## src/rtl/classifier_arbiter_if.sv

```systemverilog
// Purpose: bundles the requester-side and classifier-side signals of classifier_arbiter.
// Latency: none (wires only).
// Backpressure: none here; cls_ready gates new jobs inside the arbiter.
interface classifier_arbiter_if #(
  parameter int N_REQ = 4
);
  // requester side
  logic [N_REQ-1:0]   req;
  logic [8*N_REQ-1:0] pix_data;
  logic [N_REQ-1:0]   pix_valid;
  logic [N_REQ-1:0]   grant;
  logic [N_REQ-1:0]   resp_valid;
  logic [1:0]         resp_class;
  logic               resp_err;
  logic               busy;
  logic [7:0]         err_count;
  // classifier side
  logic               cls_start;
  logic               cls_ready;
  logic               cls_done;
  logic [1:0]         cls_class;
  logic [7:0]         cls_pixel;
  logic               cls_pixel_valid;

  // Environment view: requesters plus the classifier model
  modport master (
    output req, pix_data, pix_valid, cls_ready, cls_done, cls_class,
    input  grant, resp_valid, resp_class, resp_err, busy, err_count,
           cls_start, cls_pixel, cls_pixel_valid
  );

  // Arbiter view
  modport slave (
    input  req, pix_data, pix_valid, cls_ready, cls_done, cls_class,
    output grant, resp_valid, resp_class, resp_err, busy, err_count,
           cls_start, cls_pixel, cls_pixel_valid
  );
endinterface

```

## src/rtl/classifier_arbiter.sv

```systemverilog
// Purpose: round-robin sharing of one classifier among N_REQ requesters, with a job watchdog.
// Latency: req sampled at edge k -> grant/cls_start in cycle k+1; resp_valid the cycle after cls_done.
// Backpressure: no grant while cls_ready=0; requesters hold req until resp_valid, non-owner pixels dropped.
module classifier_arbiter #(
  parameter int N_REQ   = 4,
  parameter int TIMEOUT = 4096
) (
  input  logic               clk,
  input  logic               rst_n,
  classifier_arbiter_if.slave bus
);

  localparam int IDW = $clog2(N_REQ);
  localparam int WDW = $clog2(TIMEOUT + 1);

  typedef enum logic [1:0] {
    IDLE  = 2'd0,
    START = 2'd1,
    RUN   = 2'd2,
    RESP  = 2'd3
  } state_t;

  state_t           state_q;
  logic [IDW-1:0]   id_q;
  logic [IDW-1:0]   ptr_q;
  logic [N_REQ-1:0] grant_q;
  logic [N_REQ-1:0] resp_valid_q;
  logic [WDW-1:0]   wd_q;
  logic [1:0]       class_q;
  logic             err_q;
  logic             busy_q;
  logic             start_q;
  logic [7:0]       err_count_q;

  logic             pick_vld;
  logic [IDW-1:0]   pick_id;
  int               idx;
  logic [IDW-1:0]   idx_w;

  // Round-robin search: first asserted req after ptr, wrapping. Scanning from the
  // far end down lets the nearest candidate overwrite earlier hits.
  always_comb begin
    pick_vld = 1'b0;
    pick_id  = '0;
    idx      = 0;
    idx_w    = '0;
    for (int i = N_REQ; i >= 1; i--) begin
      idx = int'(ptr_q) + i;
      if (idx >= N_REQ) idx = idx - N_REQ;
      idx_w = IDW'(idx);
      if (bus.req[idx_w]) begin
        pick_vld = 1'b1;
        pick_id  = idx_w;
      end
    end
  end

  // Job FSM; every externally visible control output is a register updated here
  always_ff @(posedge clk or negedge rst_n) begin
    if (!rst_n) begin
      state_q      <= IDLE;
      id_q         <= '0;
      ptr_q        <= IDW'(N_REQ - 1);
      grant_q      <= '0;
      resp_valid_q <= '0;
      wd_q         <= '0;
      class_q      <= 2'd0;
      err_q        <= 1'b0;
      busy_q       <= 1'b0;
      start_q      <= 1'b0;
      err_count_q  <= 8'd0;
    end else begin
      start_q      <= 1'b0;
      resp_valid_q <= '0;
      case (state_q)
        IDLE: begin
          if (pick_vld && bus.cls_ready) begin
            id_q    <= pick_id;
            grant_q <= N_REQ'(1) << pick_id;
            start_q <= 1'b1;
            busy_q  <= 1'b1;
            state_q <= START;
          end
        end
        START: begin
          wd_q    <= '0;
          state_q <= RUN;
        end
        RUN: begin
          wd_q <= wd_q + 1'b1;
          // a done arriving on the timeout cycle still delivers a real result
          if (bus.cls_done) begin
            class_q      <= bus.cls_class;
            err_q        <= 1'b0;
            resp_valid_q <= grant_q;
            state_q      <= RESP;
          end else if (wd_q == WDW'(TIMEOUT - 1)) begin
            class_q      <= 2'd0;
            err_q        <= 1'b1;
            resp_valid_q <= grant_q;
            if (err_count_q != 8'hFF) err_count_q <= err_count_q + 8'd1;
            state_q      <= RESP;
          end
        end
        RESP: begin
          ptr_q   <= id_q;
          grant_q <= '0;
          busy_q  <= 1'b0;
          state_q <= IDLE;
        end
        default: state_q <= IDLE;
      endcase
    end
  end

  // Pixel path: only the owner's stream reaches the classifier, and only in RUN
  always_comb begin
    bus.cls_pixel       = 8'd0;
    bus.cls_pixel_valid = 1'b0;
    if (state_q == RUN) begin
      bus.cls_pixel       = bus.pix_data[{id_q, 3'b000} +: 8];
      bus.cls_pixel_valid = bus.pix_valid[id_q];
    end
  end

  assign bus.grant      = grant_q;
  assign bus.resp_valid = resp_valid_q;
  assign bus.resp_class = class_q;
  assign bus.resp_err   = err_q;
  assign bus.busy       = busy_q;
  assign bus.cls_start  = start_q;
  assign bus.err_count  = err_count_q;

endmodule

```

## src/flat_wrapper.sv

```systemverilog
// flat-port wrapper written by rule: the top's interface ports become plain ports
module classifier_arbiter_flat 
#(
  parameter int N_REQ   = 4,
  parameter int TIMEOUT = 4096
)
  (clk, rst_n, bus_req, bus_pix_data, bus_pix_valid, bus_cls_ready, bus_cls_done, bus_cls_class, bus_grant, bus_resp_valid, bus_resp_class, bus_resp_err, bus_busy, bus_err_count, bus_cls_start, bus_cls_pixel, bus_cls_pixel_valid);
  classifier_arbiter_if #(.N_REQ(N_REQ)) bus_i ();
  input  logic clk;
  input  logic rst_n;
  input wire logic [$bits(bus_i.req)-1:0] bus_req;
  input wire logic [$bits(bus_i.pix_data)-1:0] bus_pix_data;
  input wire logic [$bits(bus_i.pix_valid)-1:0] bus_pix_valid;
  input wire logic [$bits(bus_i.cls_ready)-1:0] bus_cls_ready;
  input wire logic [$bits(bus_i.cls_done)-1:0] bus_cls_done;
  input wire logic [$bits(bus_i.cls_class)-1:0] bus_cls_class;
  output wire logic [$bits(bus_i.grant)-1:0] bus_grant;
  output wire logic [$bits(bus_i.resp_valid)-1:0] bus_resp_valid;
  output wire logic [$bits(bus_i.resp_class)-1:0] bus_resp_class;
  output wire logic [$bits(bus_i.resp_err)-1:0] bus_resp_err;
  output wire logic [$bits(bus_i.busy)-1:0] bus_busy;
  output wire logic [$bits(bus_i.err_count)-1:0] bus_err_count;
  output wire logic [$bits(bus_i.cls_start)-1:0] bus_cls_start;
  output wire logic [$bits(bus_i.cls_pixel)-1:0] bus_cls_pixel;
  output wire logic [$bits(bus_i.cls_pixel_valid)-1:0] bus_cls_pixel_valid;
  assign bus_i.req = bus_req;
  assign bus_i.pix_data = bus_pix_data;
  assign bus_i.pix_valid = bus_pix_valid;
  assign bus_i.cls_ready = bus_cls_ready;
  assign bus_i.cls_done = bus_cls_done;
  assign bus_i.cls_class = bus_cls_class;
  assign bus_grant = bus_i.grant;
  assign bus_resp_valid = bus_i.resp_valid;
  assign bus_resp_class = bus_i.resp_class;
  assign bus_resp_err = bus_i.resp_err;
  assign bus_busy = bus_i.busy;
  assign bus_err_count = bus_i.err_count;
  assign bus_cls_start = bus_i.cls_start;
  assign bus_cls_pixel = bus_i.cls_pixel;
  assign bus_cls_pixel_valid = bus_i.cls_pixel_valid;
  classifier_arbiter #(.N_REQ(N_REQ), .TIMEOUT(TIMEOUT)) u_core (.clk(clk), .rst_n(rst_n), .bus(bus_i));
endmodule
```

## config.mk

```make
export PLATFORM = ihp-sg13g2
export DESIGN_NAME = classifier_arbiter_flat
export DESIGN_NICKNAME = d
export VERILOG_FILES = /design/src/rtl/classifier_arbiter_if.sv /design/src/rtl/classifier_arbiter.sv /design/src/flat_wrapper.sv
export SDC_FILE = /design/constraint.sdc
export NUM_CORES = 1
export LEC_CHECK = 0
export BUFFER_PORTS_ARGS = -buffer_cell sg13g2_buf_4
export CAP_MARGIN = 20
export CORE_UTILIZATION = 30
export DETAILED_ROUTE_END_ITERATION = 10
export GPL_TIMING_DRIVEN = 0
export SKIP_CTS_REPAIR_TIMING = 1
export SLEW_MARGIN = 10
export SYNTH_ARGS = -nofsm -noshare
export SYNTH_HDL_FRONTEND = slang
export SYNTH_SLANG_ARGS = --single-unit
```

## constraint.sdc

```tcl
create_clock -name clk -period 4 [get_ports clk]
set_input_delay 0.8 -clock clk [delete_from_list [all_inputs] [get_ports clk]]
set_output_delay 0.8 -clock clk [all_outputs]
set_load 0.01 [all_outputs]
```

Word-level counts from Yosys, hierarchy flattened
Cells that the tools add are included.

cells by class
  multiplexer cells = 42
  add/sub/neg operators = 10
  eq/ne operators = 7
  shift operators = 2
  bitwise gates (word level) = 1
  order comparisons = 9
  reduce and logical (&&, ||, !) cells = 10

operator list
  operator                                                                             number
  32-bit by 6-bit indexed part select with 8-bit output                                1
  2-bit 2-to-1 mux                                                                     13
  13-bit case mux with 2 select lines                                                  1
  4-bit 2-to-1 mux                                                                     4
  2-bit by 3-bit less-than comparator with 1-bit output, second input constant         5
  1-bit 2-to-1 mux                                                                     15
  13-bit by 1-bit adder with 13-bit output, second input constant                      1
  13-bit by 12-bit == test with 1-bit output, second input constant                    1
  1-bit binary-select mux with 2-bit select                                            5
  3-bit greater-or-equal comparator, second input constant                             3
  8-bit by 1-bit adder with 8-bit output, second input constant                        1
  8-bit 2-to-1 mux                                                                     1
  8-bit != test, second input constant                                                 1
  2-bit case mux with 4 select lines                                                   1
  4-bit case mux with 2 select lines                                                   1
  2-bit AND reduction                                                                  4
  2-bit by 1-bit subtractor with 2-bit output, second input constant                   4
  2-bit by 2-bit adder with 3-bit output, second input constant                        2
  2-bit nonzero test                                                                   3
  2-bit by 3-bit adder with 4-bit output, second input constant                        1
  2-bit == test, second input constant                                                 2
  4-bit by 3-bit greater-or-equal comparator with 1-bit output, second input constant  1
  4-bit AND reduction                                                                  1
  1-bit by 2-bit left shift with 4-bit output, first input constant                    1
  8 further kinds                                                                      8

word-level totals
  word-level logic and storage cells = 92
  register bits after elaboration = 40
  input bits = 46

Longest topological paths before layout
Gate-level depths: netlist of the first run.

  word-level depth = 12
  depth in mapped cells = 6

Least setup slack after synthesis of the first run
No wires, ideal clock.

  path kind = input to output
  start = input port bus_pix_data[24]
  end = output port bus_cls_pixel[0]
  setup slack = 2.135 ns
  arrival = 1.065 ns
  buffers on the path = 0
  stages = 2
  required time = 3.200 ns
  cell sequence = mux4_1 and2_1

between the ends
  word-level cells in the longest chain between the ends = 2

ends and longest elaborated chain
  what                                                   RTL line                   text
  from (decl)                                            flat_wrapper.sv:12         input wire logic [$bits(bus_i.pix_data)-1:0] bus_pix_data;
  32-bit by 6-bit indexed part select with 8-bit output  classifier_arbiter.sv:121  bus.cls_pixel = bus.pix_data[{id_q, 3'b000} +: 8];
  8-bit 2-to-1 mux                                       classifier_arbiter.sv:120  if (state_q == RUN) begin
  to (decl)                                              flat_wrapper.sv:24         output wire logic [$bits(bus_i.cls_pixel)-1:0] bus_cls_pixel;

Every way passes these cells.

Worst setup path in the final report of the first run
  start = register u_core.state_q[1]
  end = output port bus_cls_pixel[1]

between the ends
  word-level cells in the longest chain between the ends = 2

ends and longest elaborated chain
  what                    RTL line                   text
  from (decl)             classifier_arbiter.sv:23   state_t state_q;
  from (signal assigned)  classifier_arbiter.sv:61   state_q <= IDLE;
  from (signal assigned)  classifier_arbiter.sv:82   state_q <= START;
  from (signal assigned)  classifier_arbiter.sv:87   state_q <= RUN;
  2-bit == test           classifier_arbiter.sv:120
  8-bit 2-to-1 mux        classifier_arbiter.sv:120

Every way passes these cells.

==> reports/results.txt, run 1 <==
Maximum vdd drop = 2820 uV
Die ar. = 0.0218 mm^2
# nets final = 357
Synthesized Nets = 258
Critical path data arrival time = 1420 ps
Final WL = 8430 um
Max Cap Viol = 0
Setup TNS = 0 ps
Syn Area/Cell = 18.0 um^2
Worst-Margin Slew = 342 ps
H-tree depth = 3
Fin area = 0.00512 mm^2
Post-synthesis cell count = 212
Commonest cells post-synth = dfrbpq_1 (40), o21ai_1 (26), nand2_1 (20)
Max stage delay on crit path = 250 ps
Core area = 0.0123 mm^2
Fraction of the yosys area taken by sequential cells = 0.515
Root Buffer = buf_4
Clk Latency, worst-skew pair = 230 ps
Gr usage total = 0.0538
Largest net degree at the start of global routing = 9
Yosys cell types = 26
CP dominant cell by count = buf_1
First-pass GRT wire length = 12900 um
Layout cell share with drive strength beyond 1 = 0.282
DR vias/cell = 5.90
Global route overflow = 0
Startpoint Class = flop
Final worst slack = 1780 ps
Taps Inserted = 0
Vias in the first global route = 1900
Worst setup path class = reg2out
P&R area growth vs syn = 34.5%
Area leader, netlist = dfrbpq_1
Skew final = 5.50 ps
Sink Count = 40
Logic pwr share = 0.348
Prevailing post-synth register cell = dfrbpq_1
Placed Area = 0.00499 mm^2
Final Hold Fails = 0
Crit-path slowest cell = dfrbpq_1
FP Rows = 29
Die X-Extent = 148 um
Ports = 76
Leak = 0.478 uW
Part of the power in registers = 0.524
DR iter-0 viols = 112
Max Fclk = 451 MHz
Clock share of power = 0.129
Area fraction of the dominant cell type after synthesis = 0.515
Synth Register Bits = 40
Setup crit end kind = primary output
Vias = 1822
Leading post-synthesis cells by cell area = dfrbpq_1 (51%), mux4_1 (9.0%), o21ai_1 (6.2%)
Minimum clock period = 2220 ps
Clk pin slew, worst setup/hold paths = 40 ps
CTS tree = built
CP Cell Sequence = inv_1 -> nor2_1 -> buf_1 -> buf_1 -> and2_1 -> buf_4
Initial antenna violation count = 0
Final HPWL DP = 6910 um
Die Span Y = 148 um
Min Hold Slack = 292 ps
Max Slew Vio Count = 0
Sw frac = 0.249
Routed Antenna Nets = 0
Most common cell in the netlist = dfrbpq_1
Post-synthesis cell area = 0.00381 mm^2
TritonRoute pass-1 iters = 4
Int Pwr = 994 uW
Bufs on Longest Clock Path = 2
Routed wire per std cell = 27.3 um
Unrepaired setup endpoints after global routing = false
# port buffers = 75
Slew headroom = 0.864
Synth warnings = 1
ANT cells = 0
Initial Util = 0.309
Fin crit share = 0.555
Hold Crit Class = reg2reg
Clock buffer count from CTS = 9
Total power = 1320 uW
Crit Path Max Fanout = 8
Final GP Congestion = 0.496
Outcome = completed
Placement Setup Slack = 1990 ps
Pins over their fanout limit = 0
Switching power = 330 uW
Power Density = 259 mW/mm^2
CP required = 3200 ps
Final setup vio count = 0
DRC errors left = 0
## layout make-up
type                    count  area, um^2
inverters                   8        43.5
multi-input cells         158        1760
repair buffers             88        1180
fillers                   778        7190
clock buffers               9         131
flip-flops and latches     40        1960
plain buffers               6        45.4
## final timing paths
path	from	to	slack [ps]	depth (start not counted)
max in group asynchronous	rst_n	u_core.bus.resp_valid[1]	2730	3
worst max register to register	u_core.wd_q[0]	u_core.bus.err_count[3]	2530	6
min in group asynchronous	rst_n	u_core.wd_q[7]	940	2
worst min-delay path	u_core.bus.grant[3]	u_core.bus.resp_valid[3]	290	1
worst max-delay path	u_core.state_q[1]	bus_cls_pixel[1]	1780	6
worst min register to register	u_core.bus.grant[3]	u_core.bus.resp_valid[3]	290	1
## layout by cell type, fill, tap and decap left out, types with 3 or more instances in the layout
cell	Yosys	routed
a21oi_1	7	7
nand3_1	18	18
nor2b_1	4	4
o21ai_1	26	26
and2_1	17	17
mux2_1	3	3
mux4_1	9	9
buf_4	0	84
nor2_1	12	12
xnor2_1	5	5
nand2_1	20	20
nand3b_1	3	3
nand4_1	5	5
dfrbpq_1	40	40
nand2b_1	12	12
inv_1	8	8
buf_1	5	18
nor3_1	6	6
## per-layer routing
layer   track usage  vias up  routed length (um)
Metal5            0        -                   0
Metal4            0        0                  68
Metal3       0.0773       15                3200
Metal2        0.146      819                5160
Metal1            -      988                   -
## stage by stage
| stage | instances | utilization |
|---|---|---|
| 2_1_floorplan | 212 | - |
| 3_3_place_gp | 287 | 0.398 |
| 3_5_place_dp | 300 | 0.405 |
| 4_1_cts | 309 | 0.416 |
| 5_1_grt | 309 | 0.416 |
| 6_report | 309 | 0.416 |
## cells by family after synthesis
family	share of synthesized area
and+or+nand+nor	0.245
DFF	0.515
AOI/OAI and AO/OA	0.0891
buffers and inverters	0.0234
muxes	0.104
xor gates and xnor gates	0.0229
## sequential cells by signal, summed over array words and instances (netlist names), 2 cells and up
name / flops
u_core.bus.resp_class: 2
u_core.bus.resp_valid: 4
u_core.bus.grant: 4
u_core.id_q: 2
u_core.state_q: 2
u_core.bus.err_count: 8
u_core.ptr_q: 2
u_core.wd_q: 13
## power by group through the flow
stage                     logic (uW)  registers [uW]  clock network [uW]
after floorplan                  271             697                   0
after global placement           446             699                   0
after detailed placement         463             702                   0
after CTS                        466             694                 175
after global routing             506             700                 190
final                            460             693                 170
## critical path: cells and delay by family, from the launching register on
| family | cells | cell delay (ps) |
|---|---|---|
| simple gates | 2 | 360 |
| flops | 1 | 250 |
| buf+inv | 4 | 580 |
No activity file was read; power rests on OpenSTA's default activity.
==> run 2: changes to the inputs <==
- clock period: 4 -> 1.9 ns (I/O delays scaled with it)
==> reports/results.txt, run 2 (same netlist as run 1, synthesis figures left out) <==
Vias in the first global route = 1900 (unchanged)
Final worst slack = 160 ps (was 1780 ps)
Worst hold path depth = 1 (unchanged)
First-pass GRT wire length = 12900 um (unchanged)
Crit path max-delay family = buffers and inverters (unchanged)
Routed wire per std cell = 27.2 um (was 27.3 um)
Sink Count = 40 (unchanged)
Largest register FFs = 13 (unchanged)
Initial Util = 0.309 (unchanged)
ANT cells = 0 (unchanged)
Commonest non-fill, non-tap cell in the layout = buf_4 (unchanged)
FP Rows = 29 (unchanged)
Final setup vio count = 0 (unchanged)
Worst r2r src = u_core.wd_q[0] (unchanged)
DRC errors left = 0 (unchanged)
Crit Path Max Fanout = 8 (unchanged)
Vias = 1818 (was 1822)
Max stage delay on crit path = 310 ps (was 250 ps)
Largest Register = u_core.wd_q (unchanged)
CP required = 1520 ps (was 3200 ps)
CP Cell Sequence = buf_1 -> buf_1 -> mux4_1 -> and2_1 -> buf_4 (was inv_1 -> nor2_1 -> buf_1 -> buf_1 -> and2_1 -> buf_4)
Root Buffer = buf_4 (unchanged)
Clk Latency, worst-skew pair = 230 ps (about the same)
Critical register-to-register path endpoint = u_core.bus.err_count[3] (unchanged)
Die Span Y = 148 um (unchanged)
Ports = 76 (unchanged)
Clock buffer count from CTS = 9 (unchanged)
Clk pin slew, worst setup/hold paths = 40 ps (about the same)
Pins over their fanout limit = 0 (unchanged)
Placement Setup Slack = 355 ps (was 1990 ps)
Final HPWL DP = 6910 um (unchanged)
Fillcell total = 780 (was 778)
Fin crit share = 0.916
TritonRoute pass-1 iters = 4 (unchanged)
Worst-Margin Slew = 337 ps (was 342 ps)
Initial antenna violation count = 0 (unchanged)
# nets final = 357 (unchanged)
CP dominant cell by count = buf_1 (unchanged)
Crit-path slowest cell = buf_1 (was dfrbpq_1)
R2R setup slack = 430 ps (was 2530 ps)
Setup crit end kind = primary output (unchanged)
Leak = 0.477 uW (was 0.478 uW)
Outcome = completed (unchanged)
Skew final = 5.54 ps (was 5.50 ps)
Largest net degree at the start of global routing = 9 (unchanged)
P&R area growth vs syn = 34.6% (was 34.5%)
Hold path start = u_core.bus.grant[3] (unchanged)
Taps Inserted = 0 (unchanged)
Final GP Congestion = 0.496 (unchanged)
Setup TNS = 0 ps (unchanged)
# port buffers = 75 (unchanged)
Hold Path End = u_core.bus.resp_valid[3] (unchanged)
Minimum clock period = 1740 ps
Startpoint Class = flop (unchanged)
Worst Path Buf+Inv = 3 (was 4)
Max Slew Vio Count = 0 (unchanged)
Max Cap Viol = 0 (unchanged)
CTS tree = built (unchanged)
DR vias/cell = 5.88 (was 5.90)
Die ar. = 0.0218 mm^2 (unchanged)
Die X-Extent = 148 um (unchanged)
DR iter-0 viols = 121 (was 112)
Final Hold Fails = 0 (unchanged)
Slew headroom = 0.866 (was 0.864)
Gr usage total = 0.0538 (unchanged)
Layout cell share with drive strength beyond 1 = 0.285 (was 0.282)
Worst setup path class = reg2out (unchanged)
Hold Crit Class = reg2reg (unchanged)
Routed Antenna Nets = 0 (unchanged)
Bufs on Longest Clock Path = 2 (unchanged)
H-tree depth = 3 (unchanged)
Commonest cells after routing, fill and taps aside = buf_4 (84), dfrbpq_1 (40), o21ai_1 (26) (unchanged)
Critical path data arrival time = 1360 ps (was 1420 ps)
Maximum vdd drop = 5930 uV (was 2820 uV)
R2R cell count = 6 (unchanged)
Total power = 2790 uW (was 1320 uW)
Max Fclk = 575 MHz
Final WL = 8420 um (was 8430 um)
Unrepaired setup endpoints after global routing = false (unchanged)
Core area = 0.0123 mm^2 (unchanged)
Global route overflow = 0 (unchanged)
Min Hold Slack = 292 ps (about the same)
Power Density = 544 mW/mm^2 (was 259 mW/mm^2)
## run 2: cell types whose count changed in the layout (fill, tap and decap cells not counted)
| cell | change |
|---|---|
| nor2_2 | +1 |
| nor2_1 | -1 |
## run 2: how the worst max path moves through the flow
stage	cells after the start	slack, ps	start	to
global route	6	60	u_core.state_q[1]	bus_cls_pixel[6]
floorplan	3	630	u_core.id_q[0]	bus_cls_pixel[0]
global placement	5	390	u_core.wd_q[0]	u_core.bus.err_count[3]
finish	5	160	u_core.id_q[0]	bus_cls_pixel[6]
detailed placement	6	360	u_core.state_q[1]	bus_cls_pixel[1]
CTS	6	90	u_core.state_q[1]	bus_cls_pixel[1]
## run 2: layout make-up
cell class / instances / area, um^2 / area share
plain buffers: 6 / 45.4 / 0.00885
clock buffers: 9 / 131 / 0.0255
inverters: 8 / 43.5 / 0.00850
repair buffers: 88 / 1180 / 0.231
multi-input cells: 158 / 1760 / 0.344
flip-flops and latches: 40 / 1960 / 0.382
## run 2: stage by stage
stage | std cells | area (um^2) | util
6_report | 309 | 5120 | 0.416
2_1_floorplan | 212 | 3810 | -
5_1_grt | 309 | 5120 | 0.416
4_1_cts | 309 | 5120 | 0.416
3_5_place_dp | 300 | 4990 | 0.405
3_3_place_gp | 287 | 4900 | 0.398
## run 2: worst reg2reg max path, stage delays in order, from the launching register on
cell and delay, ps:
dfrbpq_1 220, nand3_1 260, nor4_2 210, buf_1 200
nand3_1 220, nor3_2 110, xor2_1 110
## run 2: power breakdown
| group | internal (uW) | switching [uW] |
|---|---|---|
| registers | 1370 | 84.7 |
| logic | 545 | 426 |
| clock network | 174 | 184 |
| total | 2090 | 695 |
## run 2: routing by layer
metal	wire length, um	share of wire	up-vias	global-route usage
Metal5	0	0	-	0
Metal4	76	0.0090	0	0
Metal3	3180	0.38	20	0.0773
Metal2	5160	0.61	810	0.146
Metal1	-	-	988	-
==> run 3: changes to the inputs <==
- RECOVER_POWER: not set -> 100
==> reports/results.txt, run 3 (same netlist as run 1, synthesis figures left out) <==
P&R area growth vs syn = 30.8% (was 34.6%)
Commonest non-fill, non-tap cell in the layout = buf_4 (unchanged)
Core area = 0.0123 mm^2 (unchanged)
Startpoint Class = flop (unchanged)
Worst-Margin Slew = 337 ps (about the same)
Cell count after placement = 300 (unchanged)
CTS tree = built (unchanged)
Slew headroom = 0.865 (was 0.866)
CP required = 1520 ps (about the same)
DR iter-0 viols = 126 (was 121)
Vias = 1807 (was 1818)
Largest register FFs = 13 (unchanged)
Clk pin slew, worst setup/hold paths = 40 ps (about the same)
Die X-Extent = 148 um (unchanged)
Final setup vio count = 0 (unchanged)
Minimum clock period = 1740 ps (about the same)
ANT cells = 0 (unchanged)
Maximum vdd drop = 4720 uV (was 5930 uV)
Max Slew Vio Count = 0 (unchanged)
Ports = 76 (unchanged)
Fillcell total = 799 (was 780)
# nets final = 357 (unchanged)
Clock buffer count from CTS = 9 (unchanged)
H-tree depth = 3 (unchanged)
Hold Crit Class = reg2reg (unchanged)
Crit Path Max Fanout = 8 (unchanged)
Sink Count = 40 (unchanged)
Pins over their fanout limit = 0 (unchanged)
Layout cell share with drive strength beyond 1 = 0.188 (was 0.285)
Power Density = 546 mW/mm^2 (was 544 mW/mm^2)
Vias in the first global route = 1900 (unchanged)
Die ar. = 0.0218 mm^2 (unchanged)
Routed wire per std cell = 27.4 um (was 27.2 um)
Gr usage total = 0.0538 (unchanged)
Placed Area = 0.00499 mm^2 (unchanged)
Max Cap Viol = 0 (unchanged)
Taps Inserted = 0 (unchanged)
Final GP Congestion = 0.496 (unchanged)
First-pass GRT wire length = 12900 um (unchanged)
Max Fclk = 574 MHz (was 575 MHz)
Unrepaired setup endpoints after global routing = false (unchanged)
Initial Util = 0.309 (unchanged)
Critical path data arrival time = 1360 ps (about the same)
Routed Metal3 length = 3180 um (about the same)
FP Rows = 29 (unchanged)
Root Buffer = buf_4 (unchanged)
Post-Route Utilization = 0.405 (was 0.416)
# port buffers = 75 (unchanged)
Global route overflow = 0 (unchanged)
Largest net degree at the start of global routing = 9 (unchanged)
DR vias/cell = 5.85 (was 5.88)
DRT Metal2 WL = 5200 um (was 5160 um)
Metal4 routed WL = 79 um (was 76 um)
Commonest cells after routing, fill and taps aside = buf_4 (57), dfrbpq_1 (40), buf_1 (36) (was buf_4 (84), dfrbpq_1 (40), o21ai_1 (26))
Initial antenna violation count = 0 (unchanged)
Bufs on Longest Clock Path = 2 (unchanged)
Leak = 0.478 uW (was 0.477 uW)
Final WL = 8460 um (was 8420 um)
Largest Register = u_core.wd_q (unchanged)
Setup crit end kind = primary output (unchanged)
Min Hold Slack = 290 ps (was 292 ps)
Die Span Y = 148 um (unchanged)
Clk Latency, worst-skew pair = 230 ps (about the same)
DRC errors left = 0 (unchanged)
TritonRoute pass-1 iters = 4 (unchanged)
Final HPWL DP = 6910 um (unchanged)
Final Hold Fails = 0 (unchanged)
Setup TNS = 0 ps (unchanged)
Fin area = 0.00498 mm^2 (was 0.00512 mm^2)
Routed Antenna Nets = 0 (unchanged)
Worst setup path class = reg2out (unchanged)
Skew final = 4.87 ps (was 5.54 ps)
Outcome = completed (unchanged)
Non-Filler Instances = 309 (unchanged)
Fin crit share = 0.917 (was 0.916)
-- run 3: path summary, 6_finish.rpt --
check | startpoint | to | slack (ps) | cells after the start
worst min-delay path | u_core.bus.err_count[3] | u_core.bus.err_count[3] | 290 | 1
worst min register to register | u_core.bus.err_count[3] | u_core.bus.err_count[3] | 290 | 1
min in group asynchronous | rst_n | u_core.wd_q[7] | 640 | 2
max in group asynchronous | rst_n | u_core.bus.resp_valid[1] | 920 | 3
worst max register to register | u_core.wd_q[0] | u_core.bus.err_count[3] | 330 | 6
worst max-delay path | u_core.id_q[0] | bus_cls_pixel[5] | 160 | 5
-- run 3: power breakdown --
group	internal, uW	total (uW)	switching (uW)
sequential	1370	1450	79.8
clock	174	358	184
combinational	485	909	423
total	2030	2720	687
-- run 3: per-layer routing --
layer   share of wire  global-route usage  vias to the layer above
Metal1              -                   -                      988
Metal4         0.0093                   0                        0
Metal5              0                   0                        -
Metal3           0.38              0.0773                        8
Metal2           0.61               0.146                      811
-- run 3: critical path, stage by stage (launching register included) --
cell	delay, ps
dfrbpq_1	200
buf_1	150
buf_1	310
mux4_1	310
and2_1	80
buf_1	90
-- run 3: cell type report --
| class | instances | area (um^2) | area share |
|---|---|---|---|
| Buffer | 6 | 43.5 | 0.00874 |
| Clock buffer | 9 | 131 | 0.0262 |
| Inverter | 8 | 43.5 | 0.00874 |
| Multi-Input combinational cell | 158 | 1740 | 0.350 |
| Sequential cell | 40 | 1960 | 0.393 |
| Timing Repair Buffer | 88 | 1060 | 0.213 |
-- run 3: metrics by stage --
stage / power [uW] / worst slack [ps]
after detailed placement: 2450 / 355
after floorplan: 2040 / 634
after CTS: 2810 / 90.5
after global routing: 2870 / 48.9
after global placement: 2410 / 385
final: 2720 / 158
